==> src/rtl/uart_rx_if.sv <==
// Word-side bundle of the UART receiver: serial line, bit-rate divider and the
// valid/ready handshake with its error flags.
interface uart_rx_if #(parameter int DATA_WIDTH = 8);
  logic                  rx;
  logic [15:0]           baud_div;
  logic [DATA_WIDTH-1:0] rx_data;
  logic                  rx_valid;
  logic                  rx_ready;
  logic                  parity_err;
  logic                  frame_err;
  logic                  overrun_err;
  logic                  busy;

  modport master (
    output rx, baud_div, rx_ready,
    input  rx_data, rx_valid, parity_err, frame_err, overrun_err, busy
  );

  modport slave (
    input  rx, baud_div, rx_ready,
    output rx_data, rx_valid, parity_err, frame_err, overrun_err, busy
  );
endinterface

==> src/rtl/uart_rx_core.sv <==
// UART receiver: synchronises rx, samples each bit at its oversampled midpoint,
// checks parity/stop bits and presents each word on a valid/ready handshake.
//
// state   | meaning
// IDLE    | line idle, waiting for a low level
// START   | start bit seen, confirm it is still low at its midpoint
// DATA    | shifting in data bits, LSB first
// PARITY  | sampling the parity bit
// STOP    | sampling STOP_BITS stop bits
// DELIVER | one cycle: hand the word over or flag an overrun
// BREAK   | line held low after a frame, wait for it to go high
module uart_rx_core #(
  parameter int DATA_WIDTH = 8,
  parameter int OVERSAMPLE = 16,
  parameter int PARITY_EN  = 0,
  parameter int PARITY_ODD = 0,
  parameter int STOP_BITS  = 1
) (
  input logic      clk,
  input logic      reset,
  uart_rx_if.slave bus
);
  localparam int              SW        = $clog2(OVERSAMPLE);
  localparam logic [SW-1:0]   SMP_MID   = SW'(OVERSAMPLE / 2 - 1);
  localparam logic [SW-1:0]   SMP_LAST  = SW'(OVERSAMPLE - 1);
  localparam logic [2:0]      DATA_LAST = 3'(DATA_WIDTH - 1);
  localparam logic [2:0]      STOP_LAST = 3'(STOP_BITS - 1);
  localparam logic            PODD      = (PARITY_ODD != 0);

  typedef enum logic [2:0] {IDLE, START, DATA, PARITY, STOP, DELIVER, BREAK} state_t;

  state_t                state;
  logic                  sync1, rxs;
  logic [15:0]           div_lim, tick_cnt;
  logic [SW-1:0]         smp_cnt;
  logic [2:0]            bit_idx;
  logic [DATA_WIDTH-1:0] shreg, data_q;
  logic                  par_acc, parity_err_n, frame_err_n;
  logic                  valid_q, perr_q, ferr_q, ovr_q, busy_q;
  logic                  tick, mid;

  assign tick = (tick_cnt == div_lim);
  assign mid  = tick && (smp_cnt == SMP_MID);

  assign bus.rx_data     = data_q;
  assign bus.rx_valid    = valid_q;
  assign bus.parity_err  = perr_q;
  assign bus.frame_err   = ferr_q;
  assign bus.overrun_err = ovr_q;
  assign bus.busy        = busy_q;

  always_ff @(posedge clk or posedge reset) begin
    if (reset) begin
      sync1 <= 1'b1;
      rxs   <= 1'b1;
    end else begin
      sync1 <= bus.rx;
      rxs   <= sync1;
    end
  end

  always_ff @(posedge clk or posedge reset) begin
    if (reset) begin
      state        <= IDLE;
      div_lim      <= '0;
      tick_cnt     <= '0;
      smp_cnt      <= '0;
      bit_idx      <= '0;
      shreg        <= '0;
      par_acc      <= 1'b0;
      parity_err_n <= 1'b0;
      frame_err_n  <= 1'b0;
      data_q       <= '0;
      valid_q      <= 1'b0;
      perr_q       <= 1'b0;
      ferr_q       <= 1'b0;
      ovr_q        <= 1'b0;
      busy_q       <= 1'b0;
    end else begin
      ovr_q <= 1'b0;
      if (valid_q && bus.rx_ready) valid_q <= 1'b0;

      if (state != IDLE) begin
        if (tick) begin
          tick_cnt <= '0;
          smp_cnt  <= (smp_cnt == SMP_LAST) ? '0 : smp_cnt + 1'b1;
        end else begin
          tick_cnt <= tick_cnt + 16'd1;
        end
      end

      case (state)
        IDLE: begin
          div_lim  <= (bus.baud_div == 16'd0) ? 16'd0 : bus.baud_div - 16'd1;
          tick_cnt <= '0;
          smp_cnt  <= '0;
          if (!rxs) begin
            state        <= START;
            busy_q       <= 1'b1;
            par_acc      <= 1'b0;
            parity_err_n <= 1'b0;
            frame_err_n  <= 1'b0;
          end
        end
        START: if (mid) begin
          if (rxs) begin
            state  <= IDLE;
            busy_q <= 1'b0;
          end else begin
            state   <= DATA;
            bit_idx <= '0;
          end
        end
        DATA: if (mid) begin
          shreg   <= {rxs, shreg[DATA_WIDTH-1:1]};
          par_acc <= par_acc ^ rxs;
          if (bit_idx == DATA_LAST) begin
            bit_idx <= '0;
            state   <= (PARITY_EN != 0) ? PARITY : STOP;
          end else begin
            bit_idx <= bit_idx + 3'd1;
          end
        end
        PARITY: if (mid) begin
          parity_err_n <= par_acc ^ rxs ^ PODD;
          state        <= STOP;
        end
        STOP: if (mid) begin
          if (!rxs) frame_err_n <= 1'b1;
          if (bit_idx == STOP_LAST) state <= DELIVER;
          else bit_idx <= bit_idx + 3'd1;
        end
        DELIVER: begin
          // a word still waiting without acceptance wins; the new one is dropped
          if (!valid_q || bus.rx_ready) begin
            data_q  <= shreg;
            perr_q  <= parity_err_n;
            ferr_q  <= frame_err_n;
            valid_q <= 1'b1;
          end else begin
            ovr_q <= 1'b1;
          end
          state  <= rxs ? IDLE : BREAK;
          busy_q <= ~rxs;
        end
        BREAK: if (rxs) begin
          state  <= IDLE;
          busy_q <= 1'b0;
        end
        default: begin
          state  <= IDLE;
          busy_q <= 1'b0;
        end
      endcase
    end
  end
endmodule

==> src/flat_wrapper.sv <==
// flat-port wrapper written by rule: the top's interface ports become plain ports
module uart_rx_core_flat 
#(
  parameter int DATA_WIDTH = 8,
  parameter int OVERSAMPLE = 16,
  parameter int PARITY_EN  = 0,
  parameter int PARITY_ODD = 0,
  parameter int STOP_BITS  = 1
)
  (clk, reset, bus_rx, bus_baud_div, bus_rx_ready, bus_rx_data, bus_rx_valid, bus_parity_err, bus_frame_err, bus_overrun_err, bus_busy);
  uart_rx_if #(.DATA_WIDTH(DATA_WIDTH)) bus_i ();
  input logic clk;
  input logic reset;
  input wire logic [$bits(bus_i.rx)-1:0] bus_rx;
  input wire logic [$bits(bus_i.baud_div)-1:0] bus_baud_div;
  input wire logic [$bits(bus_i.rx_ready)-1:0] bus_rx_ready;
  output wire logic [$bits(bus_i.rx_data)-1:0] bus_rx_data;
  output wire logic [$bits(bus_i.rx_valid)-1:0] bus_rx_valid;
  output wire logic [$bits(bus_i.parity_err)-1:0] bus_parity_err;
  output wire logic [$bits(bus_i.frame_err)-1:0] bus_frame_err;
  output wire logic [$bits(bus_i.overrun_err)-1:0] bus_overrun_err;
  output wire logic [$bits(bus_i.busy)-1:0] bus_busy;
  assign bus_i.rx = bus_rx;
  assign bus_i.baud_div = bus_baud_div;
  assign bus_i.rx_ready = bus_rx_ready;
  assign bus_rx_data = bus_i.rx_data;
  assign bus_rx_valid = bus_i.rx_valid;
  assign bus_parity_err = bus_i.parity_err;
  assign bus_frame_err = bus_i.frame_err;
  assign bus_overrun_err = bus_i.overrun_err;
  assign bus_busy = bus_i.busy;
  uart_rx_core #(.DATA_WIDTH(DATA_WIDTH), .OVERSAMPLE(OVERSAMPLE), .PARITY_EN(PARITY_EN), .PARITY_ODD(PARITY_ODD), .STOP_BITS(STOP_BITS)) u_core (.clk(clk), .reset(reset), .bus(bus_i));
endmodule
==> config.mk <==
export PLATFORM = asap7
export DESIGN_NAME = uart_rx_core_flat
export DESIGN_NICKNAME = d
export VERILOG_FILES = /design/src/rtl/uart_rx_if.sv /design/src/rtl/uart_rx_core.sv /design/src/flat_wrapper.sv
export SDC_FILE = /design/constraint.sdc
export NUM_CORES = 1
export LEC_CHECK = 0
export ABC_AREA = 1
export BUFFER_PORTS_ARGS = -buffer_cell BUFx2_ASAP7_75t_R
export CAP_MARGIN = 20
export CORE_ASPECT_RATIO = 1.75
export CORE_UTILIZATION = 61
export CORNER = WC
export CTS_BUF_LIST = BUFx16f_ASAP7_75t_R
export CTS_CLUSTER_SIZE = 28
export DETAILED_ROUTE_END_ITERATION = 10
export GPL_TIMING_DRIVEN = 0
export PLACE_DENSITY = 0.93
export SYNTH_ARGS = -nofsm -noshare
export SYNTH_HDL_FRONTEND = slang
export SYNTH_SLANG_ARGS = --single-unit
==> constraint.sdc <==
# times in ps, capacitances in fF
create_clock -name clk -period 490 [get_ports clk]
set_input_delay 49 -clock clk [delete_from_list [all_inputs] [get_ports clk]]
set_output_delay 49 -clock clk [all_outputs]
set_load 0.5 [all_outputs]
==> results of run 1 <==
[report_power, final]
group,switching (mW),internal (mW)
clock network,0.0564,0.101
registers,0.00710,0.0952
logic,0.0241,0.0263
total,0.0876,0.223
[metrics by stage]
stage	cells	area (µm²)
after floorplan	498	64.30
after global placement	626	69.43
after detailed placement	628	70.04
after CTS	647	73.67
after global routing	657	74.52
final	657	74.52
[flip-flops by register name, summed over array words and instances, names as in the netlist, 3 cells and up]
signal              cells
u_core.bit_idx          3
u_core.tick_cnt        16
u_core.smp_cnt          4
u_core.div_lim         16
u_core.shreg            8
u_core.state            3
u_core.bus.rx_data      8
[cells in the mapped netlist (all sizes together)]
master / number / share of area, %
DFFASRHQN: 68 / 42
INV: 59 / 4.2
NOR2: 59 / 9.0
NAND2: 47 / 7.0
AO21: 38 / 5.4
OAI21: 34 / 6.5
XOR2: 27 / 7.2
AND3: 20 / 2.9
XNOR2: 14 / 3.7
BUF: 13 / 2.4
OA21: 10 / 1.7
OR3: 10 / 1.4
AND2: 9 / 1.4
AOI21: 9 / 1.7
NAND3: 5 / 1.7
AO22: 2 / 0.43
AND4: 1 / 0.17
AO221: 1 / 0.24
AOI22: 1 / 0.24
NOR3: 1 / 0.26
OAI22: 1 / 0.24
OR4: 1 / 0.17
TIEHI: 1 / 0.071
[final cells by class]
cell class	count	area share, %
Sequential cell	68	34.59
Tie cell	68	3.991
Tap cell	96	3.757
Inverter	59	3.561
Timing Repair Buffer	47	5.341
Clock inverter	7	0.5870
Buffer	13	2.015
Multi-Input combinational cell	290	42.28
Clock buffer	9	3.874
[kinds of logic (layout without fill, tap and decap cells)]
logic type             Yosys count  count (layout)  share of synthesized area [%]
AND/OR/NAND/NOR                153             153                          23.95
buffers and inverters           72             135                          6.676
other                            1              68                        0.07128
AO/OA/AOI/OAI                   96              96                          16.42
flip-flops                      68              68                          42.01
XOR/XNOR                        41              41                          10.88
[critical path: cells and delay by family, from the launching register on]
kind          cells  cell delay [ps]
buf+inv           1               49
xor+xnor          1               68
flops             1              117
simple gates      6              204
[layer usage]
layer	global-route usage [%]	share of wire [%]	vias up
M2	16.10	28	2155
M3	23.49	62	161
M5	2.952	2.4	0
M4	2.586	7.3	22
M1	-	-	1534
M6	0	0	0
M7	0	0	-
[how the worst min path moves through the flow]
stage / from / end / slack, ps / depth (start not counted)
2_1_floorplan: bus_rx / u_core.sync1 / 30 / 0
6_report: bus_baud_div[0] / u_core.div_lim[0] / 6 / 2
3_3_place_gp: bus_rx / u_core.sync1 / 56 / 1
3_5_place_dp: bus_rx / u_core.sync1 / 56 / 1
5_1_grt: bus_baud_div[0] / u_core.div_lim[0] / 5 / 2
4_1_cts: bus_baud_div[0] / u_core.div_lim[0] / 5 / 2
[repair_timing]
item                                   in CTS  in global routing
setup endpoints to repair                   1                 23
resized for setup                           0                  3
endpoints found under the hold margin       1                  0
hold buffers                                1                  0
pin swaps                                   1                  2
setup buffers                               2                 10
==> results.md, run 1 <==
| Result | Reported |
| --- | --- |
| Reg2Reg Capture Point | u_core.tick_cnt[8] |
| Worst-case vdd ir drop | 2.321 mV |
| Number of placement rows | 48 |
| Yosys warning count | 1 |
| DRC violation total after the first TritonRoute iteration | 60 |
| Sequential standard cell area | 25.78 µm² |
| Insertion delay of the later-clocked pin in the worst-skew pair | 65 ps |
| Synthesis-stage register bit count | 68 |
| Top library cells by usage in the layout, fill and taps aside | DFFASRHQNx1 (68), TIEHIx1 (68), INVx1 (56), NOR2x1 (53), BUFx2 (48) |
| Floorplan die width | 9.582 µm |
| Nature of the critical path startpoint | register |
| Kind of path behind the tightest hold check | in -> reg |
| Mean number of vias per cell | 5.893 |
| Wl on M2 | 300 µm |
| Count of input and output buffers | 32 |
| Number of design rule violations left after detail routing | 0 |
| Worst-case setup slack after placement | -11.83 ps |
| Core ar. | 97.28 µm² |
| TritonCTS clock tree | done |
| Post-detail-place hpwl | 818 µm |
| Pwr dens | 4178 mW/mm² |
| Worst path most repeated cell | NOR2x1 |
| Run status | completed |
| Number of endpoints with negative hold slack in the final report | 0 |
| DRT Pass-1 Iters | 4 |
| Utilization after layout | 76.60% |
| Total I/O pin count | 33 |
| Period Utilization, post-route | 97.26% |
| Seq/Total Area, Yosys | 42.01% |
| GRT Overall Usage | 9.447% |
| Synthesized netlist cell count | 431 |
| Number of diodes | 0 |
| Final-layout setup total negative slack | 0 ps |
| Number of buffers created by CTS | 9 |
| Skew final | 5.295 ps |
| Setup crit end | u_core.tick_cnt[8] |
| Leakage component of the power | 802.5 nW |
| Global-route wire length before repair | 1748 µm |
| RSZ-0062 raised after global routing | yes |
| Count of fill cells added during filler insertion | 419 |
| Worst slack on hold paths | 5.509 ps |
| Worst-case reg-to-reg path depth | 8 |
| Max transition margin | 61.22% |
| Die span in y | 15.27 µm |
| Maximum buffer depth of the clock tree | 2 |
| Transition time of the tightest slew-check pin | 124.1 ps |
| Fin crit period | 476.6 ps |
| Vias after detailed routing | 3,872 |
| Power after layout | 0.3113 mW |
| Combined area of the multi-input logic cells | 31.51 µm² |
| MaxCap Viol Count | 0 |
| Post-route worst setup slack | 13.42 ps |
| Maximum single-stage delay on the critical path | 117 ps |
| Wire length reported by the detailed router | 1054 µm |
| CTS HTree Levels | 3 |
| Cells traversed along the worst timing path | XOR2x2 -> NOR2x1 -> AND2x2 -> NAND2x1 -> NOR2x2 -> NOR2x1 -> BUFx6f -> AND3x1 |
| Reg2reg start | u_core.tick_cnt[5] |
| Clock tree root driver cell | BUFx16f |
| Worst setup path category | reg -> reg |
| Vias in the first global route | 3,952 |
| Clock-pin slew on the worst setup and hold paths | 15 ps |
| Average detailed-routed wire length per instance | 1.604 µm |
| Slack of the worst reg-to-reg path | 13 ps |
| Max Freq | 2098 MHz |
| M4 wire length | 77 µm |
| Data arrival time of the critical path | 507 ps |
| Total die area | 146.3 µm² |
| Netlist area before placement | 61.37 µm² |
| Critical path capture point type | register |
| Final Wtd Congestion | 0.5476 |
| Pin count of the biggest net entering global routing | 26 |
| Number of nets in the finished design | 576 |
| Starting utilization of the core area | 63.08% |
| Layout-stage area growth over the synthesis result | 21.43% |
| GR Overflow Total | 0 |
| Mean area per synthesized cell | 0.1424 µm² |
| Post-detailed-route count of antenna-violating nets | 0 |
| Biggest fanout along the worst timing path | 10 |
| Number of clock sinks | 68 |
| Final setup fails | 0 |
| Ratio of cells with drive above 1 in the final layout | 25.85% |
| Req. time, crit path | 520 ps |
| Length of routed M3 wiring | 651 µm |
| Setup crit start | u_core.tick_cnt[5] |
| Slowest CP cell | DFFASRHQNx1 |
| Number of pins with negative max-slew slack in the final report | 0 |
| Count of different cell masters after synthesis | 33 |
Note: power is estimated with default switching activity, not from simulation.
==> inputs of run 2 (changes only) <==
--- a/config.mk
+++ b/config.mk
@@ -8,3 +8,3 @@
 export ABC_AREA = 1
-export BUFFER_PORTS_ARGS = -buffer_cell BUFx2_ASAP7_75t_R
+export BUFFER_PORTS_ARGS = -buffer_cell BUFx4_ASAP7_75t_R
 export CAP_MARGIN = 20
@@ -16,3 +16,2 @@
 export DETAILED_ROUTE_END_ITERATION = 10
-export GPL_TIMING_DRIVEN = 0
 export PLACE_DENSITY = 0.93
==> constraint.sdc (replaced) <==
# times in ps, capacitances in fF
create_clock -name clk -period 490 [get_ports clk]
set_input_delay 98 -clock clk [delete_from_list [all_inputs] [get_ports clk]]
set_output_delay 98 -clock clk [all_outputs]
set_load 0.5 [all_outputs]
==> run 2 against run 1 <==
First-iteration DRC count rose by 23%. Design area decreased by 0.45%. Combinational power shrank 3%. Sequential power hardly changed. Clock-buffer cell count unchanged. Clock power is essentially flat. Register-to-register slack better by 2 ps.
==> results.md, run 2 (same netlist as run 1, synthesis figures left out) <==
| Result | Reported | Change |
| --- | --- | --- |
| GR Overflow Total | 0 | unchanged |
| Fin crit period | 474.9 ps | -1.677 ps |
| Global-route wire length before repair | 1761 µm | +0.74% |
| Post-route worst setup slack | 15.09 ps | +1.677 ps |
| Wl on M2 | 303 µm | +1.0% |
| Layout-stage area growth over the synthesis result | 20.88% |  |
| Number of endpoints with negative hold slack in the final report | 0 | unchanged |
| Total die area | 146.3 µm² | unchanged |
| Number of hold buffers added after CTS | 0 | -1 |
| Critical hold path startpoint | bus_rx |  |
| Insertion delay of the later-clocked pin in the worst-skew pair | 66 ps | about the same |
| Core ar. | 97.28 µm² | unchanged |
| Mean number of vias per cell | 6.026 | +2.2% |
| Average detailed-routed wire length per instance | 1.631 µm | +1.7% |
| Post_cts resized | 0 | unchanged |
| Area after detailed placement | 70.54 µm² | +0.71% |
| Maximum buffer depth of the clock tree | 2 | unchanged |
| Pin count of the biggest net entering global routing | 29 | +12% |
| Pwr dens | 4156 mW/mm² | -0.51% |
| Number of buffers created by CTS | 9 | unchanged |
| Biggest registers after layout | u_core.div_lim x16, u_core.tick_cnt x16 |  |
| Post-detailed-route count of antenna-violating nets | 0 | unchanged |
| Post-CTS setup-driven buffer insertion count | 0 | -2 |
| Run status | completed |  |
| Kind of path behind the tightest hold check | in -> reg |  |
| Clock-pin slew on the worst setup and hold paths | 14 ps | about the same |
| Max Freq | 2106 MHz | +0.35% |
| Setup crit start | u_core.tick_cnt[10] |  |
| MaxCap Viol Count | 0 | unchanged |
| Die span in y | 15.27 µm | unchanged |
| Req. time, crit path | 521 ps | about the same |
| Number of diodes | 0 | unchanged |
| DRC violation total after the first TritonRoute iteration | 74 | +23% |
| Worst-case setup slack after placement | 18.91 ps | +30.74 ps |
| Top library cells by usage in the layout, fill and taps aside | DFFASRHQNx1 (68), TIEHIx1 (68), INVx1 (58), NOR2x1 (53), NAND2x1 (44) |  |
| Number of clock sinks | 68 | unchanged |
| Reg2reg start | u_core.tick_cnt[10] |  |
| Final-layout setup total negative slack | 0 ps | unchanged |
| M4 wire length | 86 µm | +12% |
| Length of routed M3 wiring | 649 µm | -0.31% |
| Power after layout | 0.3083 mW | -0.96% |
| Final Wtd Congestion | 0.5500 | +0.44% |
| Final setup fails | 0 | unchanged |
| Number of placement rows | 48 | unchanged |
| Skew final | 5.804 ps | +0.5090 ps |
| RSZ-0062 raised after global routing | no |  |
| Post-detail-place hpwl | 821.4 µm | +0.42% |
| Utilization after layout | 76.26% | -0.34 points |
| Wire length reported by the detailed router | 1065 µm | +1.0% |
| Number of design rule violations left after detail routing | 0 | unchanged |
| Transition time of the tightest slew-check pin | 134.2 ps | +10.11 ps |
| Floorplan die width | 9.582 µm | unchanged |
| Post-route cell area | 74.18 µm² | -0.45% |
| Biggest fanout along the worst timing path | 11 | +1 |
| Max transition margin | 58.06% | -3.2 points |
| Critical path capture point type | register |  |
| Clock tree root driver cell | BUFx16f |  |
| Ratio of cells with drive above 1 in the final layout | 24.78% | -1.1 points |
| GRT Overall Usage | 9.650% | +0.20 points |
| Vias in the first global route | 3,823 | -3.3% |
| Leakage component of the power | 792.6 nW | -1.2% |
| Starting utilization of the core area | 63.08% | unchanged |
| Total I/O pin count | 33 | unchanged |
| Count of input and output buffers | 32 | unchanged |
| Period Utilization, post-route | 96.92% | -0.34 points |
| Number of pins with negative max-slew slack in the final report | 0 | unchanged |
| Number of nets in the finished design | 572 | -0.69% |
| CTS HTree Levels | 3 | unchanged |
| Worst setup path category | reg -> reg |  |
| Data arrival time of the critical path | 506 ps | about the same |
| Worst-case vdd ir drop | 2.135 mV | -8.0% |
| TritonCTS clock tree | done |  |
| Vias after detailed routing | 3,935 | +1.6% |
| DRT Pass-1 Iters | 4 | unchanged |
| Nature of the critical path startpoint | register |  |
## run 2: worst paths after layout
path                                      end  slack (ps)  depth (start not counted)
setup / recovery           u_core.tick_cnt[1]          15                          8
hold / removal                   u_core.sync1          47                          1
setup reg to reg           u_core.tick_cnt[1]          15                          8
hold reg to reg                    u_core.rxs          69                          1
max in group asynchronous   u_core.div_lim[8]         290                          3
min in group asynchronous     u_core.shreg[2]          74                          2
## run 2: power by group
part / leakage (nW) / total (mW) / switching [mW] / internal (mW)
registers: 149 / 0.102 / 0.00643 / 0.0952
logic: 574 / 0.0494 / 0.0239 / 0.0249
clock network: 69.3 / 0.157 / 0.0557 / 0.101
total: 793 / 0.308 / 0.0860 / 0.222
## run 2: cell type report
cell class | instances | area, µm²
tap | 96 | 2.799
fill | 411 | 23.09
inverter | 59 | 2.624
clock inverter | 7 | 0.4374
timing repair buffer | 56 | 5.234
multi-input combinational | 290 | 31.45
tie | 68 | 2.974
sequential | 68 | 25.78
clock buffer | 9 | 2.887
## run 2: per-stage QoR
stage | cells | hold WS, ps
CTS | 650 | 46.31
finish | 653 | 46.78
detailed placement | 634 | 68.93
global route | 653 | 44.97
global placement | 634 | 67.35
floorplan | 498 | 67.23
## run 2: critical path, cell delays in order, from the launching register on
cell and delay, ps:
DFFASRHQNx1 116, XNOR2x2 69, NAND2x1 22, NOR2x1 27, NAND2x2 32, NOR2x2 28
NOR2x1 39, BUFx3 58, AND3x1 47
## run 2: layer usage
layer | GRT usage [%] | part of all wire, % | vias to the layer above
M1 | - | - | 1527
M2 | 17.11 | 28 | 2173
M3 | 23.38 | 61 | 214
M4 | 2.443 | 8.1 | 21
M5 | 3.353 | 2.3 | 0
M6 | 0 | 0 | 0
M7 | 0 | 0 | -
==> inputs of run 3 (changes only) <==
- CELL_PAD_IN_SITES_DETAIL_PLACEMENT: not set -> 1
- CELL_PAD_IN_SITES_GLOBAL_PLACEMENT: not set -> 1
- CORE_UTILIZATION: 61 -> 50
- PLACE_DENSITY: 0.93 -> 0.94
==> run 3 against run 2 <==
Wire length up 16%. Highest routed layer unchanged. Clock-buffer cell count stayed put. Utilization is 13 points lower. Register-to-register slack gained 6 ps.
==> results.md, run 3 (same netlist as run 1, synthesis figures left out) <==
| Result | Reported | Change |
| --- | --- | --- |
| Clock-pin slew on the worst setup and hold paths | 15 ps | about the same |
| Post-route worst setup slack | 21.21 ps | +6.114 ps |
| Skew final | 4.992 ps | -0.8119 ps |
| Critical path capture point type | register |  |
| Die span in y | 16.66 µm | +9.1% |
| Wire length reported by the detailed router | 1231 µm | +16% |
| Final setup fails | 0 | unchanged |
| Vias in the first global route | 4,227 | +11% |
| Combined area of the multi-input logic cells | 31.45 µm² | unchanged |
| Pin count of the biggest net entering global routing | 39 | +34% |
| Period Utilization, post-route | 95.67% | -1.2 points |
| Kind of path behind the tightest hold check | in -> reg |  |
| Starting utilization of the core area | 51.57% | -12 points |
| Fin crit period | 468.8 ps | -6.114 ps |
| Top library cells by usage in the layout, fill and taps aside | DFFASRHQNx1 (68), TIEHIx1 (68), INVx1 (59), NOR2x1 (53), NAND2x1 (44) |  |
| MaxCap Viol Count | 0 | unchanged |
| Number of diodes | 0 | unchanged |
| Biggest registers after layout | u_core.div_lim x16, u_core.tick_cnt x16 |  |
| Count of fill cells added during filler insertion | 861 | +110% |
| Transition time of the tightest slew-check pin | 194.8 ps | +60.59 ps |
| Number of pins with negative max-slew slack in the final report | 0 | unchanged |
| Post-detailed-route count of antenna-violating nets | 0 | unchanged |
| DRT Pass-1 Iters | 4 | unchanged |
| Vias after detailed routing | 3,903 | -0.81% |
| Number of endpoints with negative hold slack in the final report | 0 | unchanged |
| Number of placement rows | 53 | +10% |
| Final Wtd Congestion | 0.5580 | +1.5% |
| Clock tree root driver cell | BUFx16f |  |
| Layout-stage area growth over the synthesis result | 21.79% |  |
| TritonCTS clock tree | done |  |
| Number of clock sinks | 68 | unchanged |
| Ratio of cells with drive above 1 in the final layout | 25.27% | +0.49 points |
| Max Freq | 2133 MHz | +1.3% |
| Nature of the critical path startpoint | register |  |
| Number of hold buffers added after CTS | 0 | unchanged |
| Worst-case vdd ir drop | 1.909 mV | -11% |
| Max transition margin | 39.13% | -19 points |
| Total I/O pin count | 33 | unchanged |
| Worst setup path category | reg -> reg |  |
| Average detailed-routed wire length per instance | 1.843 µm | +13% |
| Biggest fanout along the worst timing path | 5 | -6 |
| Count of input and output buffers | 32 | unchanged |
| Number of nets in the finished design | 578 | +1.0% |
| Insertion delay of the later-clocked pin in the worst-skew pair | 66 ps | about the same |
| DRC violation total after the first TritonRoute iteration | 77 | +4.1% |
| Run status | completed |  |
| Req. time, crit path | 520 ps | about the same |
| Global-route wire length before repair | 2025 µm | +15% |
| Maximum buffer depth of the clock tree | 2 | unchanged |
| RSZ-0062 raised after global routing | no |  |
| Core ar. | 119.0 µm² | +22% |
| Power after layout | 0.3057 mW | -0.86% |
| Post-detail-place hpwl | 963.3 µm | +17% |
| Total die area | 172.8 µm² | +18% |
| GR Overflow Total | 0 | unchanged |
| Number of buffers created by CTS | 9 | unchanged |
| GRT Overall Usage | 9.184% | -0.47 points |
| Pwr dens | 4090 mW/mm² | -1.6% |
| Floorplan die width | 10.37 µm | +8.3% |
| Worst-case setup slack after placement | -1.176 ps | -20.09 ps |
| Leakage component of the power | 792.3 nW | about the same |
| Mean number of vias per cell | 5.843 | -3.0% |
| Sequential standard cell area | 25.78 µm² | unchanged |
| CTS HTree Levels | 3 | unchanged |
| Data arrival time of the critical path | 499 ps | -7 ps |
| Number of design rule violations left after detail routing | 0 | unchanged |
[run 3: cell count changes in the layout (fill, tap and decap cells not counted), sizes merged]
cell / before / now
BUF: 65 / 71
INV: 66 / 65
[run 3: worst paths after layout]
check | startpoint | endpoint | slack [ps] | cells past startpoint
max | u_core.div_lim[0] | u_core.state[2] | 21 | 10
min | bus_rx | u_core.sync1 | 46 | 1
max reg2reg | u_core.div_lim[0] | u_core.state[2] | 21 | 10
min reg2reg | u_core.sync1 | u_core.rxs | 69 | 1
max in group asynchronous | reset | u_core.bus.busy | 277 | 3
min in group asynchronous | reset | u_core.tick_cnt[2] | 85 | 2
[run 3: layer usage]
| layer | vias to the layer above | wire, µm | GRT usage, % |
|---|---|---|---|
| M7 | - | 0 | 0 |
| M4 | 28 | 65 | 2.547 |
| M5 | 0 | 40 | 3.316 |
| M3 | 136 | 779 | 23.21 |
| M1 | 1537 | - | - |
| M6 | 0 | 0 | 0 |
| M2 | 2202 | 345 | 14.74 |
[run 3: area by class of cell]
cell class,instances,share of cell area (%)
Tap cell,106,4.136
Inverter,59,3.531
Tie cell,68,3.980
Multi-Input combinational cell,290,42.08
Timing Repair Buffer,62,7.491
Sequential cell,68,34.49
Clock inverter,6,0.4292
Clock buffer,9,3.863
[run 3: report_power, final]
part           internal, mW  switching (mW)  leakage [nW]  total, mW
Sequential           0.0952         0.00586           149      0.101
Clock                 0.100          0.0535          67.2      0.154
Combinational        0.0258          0.0241           576     0.0505
[run 3: what timing repair did]
item / in CTS / in global routing
gates resized for setup: 0 / 3
setup buffers: 0 / 4
endpoints found under the setup margin: 0 / 13
[run 3: through the flow]
step | utilization [%] | std cells | instance area, µm² | hold slack (ps) | setup TNS, ps
floorplan | - | 498 | 64.31 | 67.23 | 0
global placement | 59.80 | 649 | 71.17 | 67.94 | 0
detailed placement | 59.80 | 649 | 71.17 | 70.75 | -1.176
CTS | 62.50 | 664 | 74.37 | 44.33 | 0
global route | 62.80 | 668 | 74.74 | 44.00 | 0
finish | 62.80 | 668 | 74.74 | 46.32 | 0
[run 3: critical path, cell delays in order (launching register included)]
cell and delay, ps:
DFFASRHQNx1 96, BUFx2 45, XOR2x1 42, NOR2x1 25
NAND2x1 18, NOR2x1 36, NAND3x2 32, BUFx2 48
AOI21x1 40, NAND3x1 26, NAND2x1 22
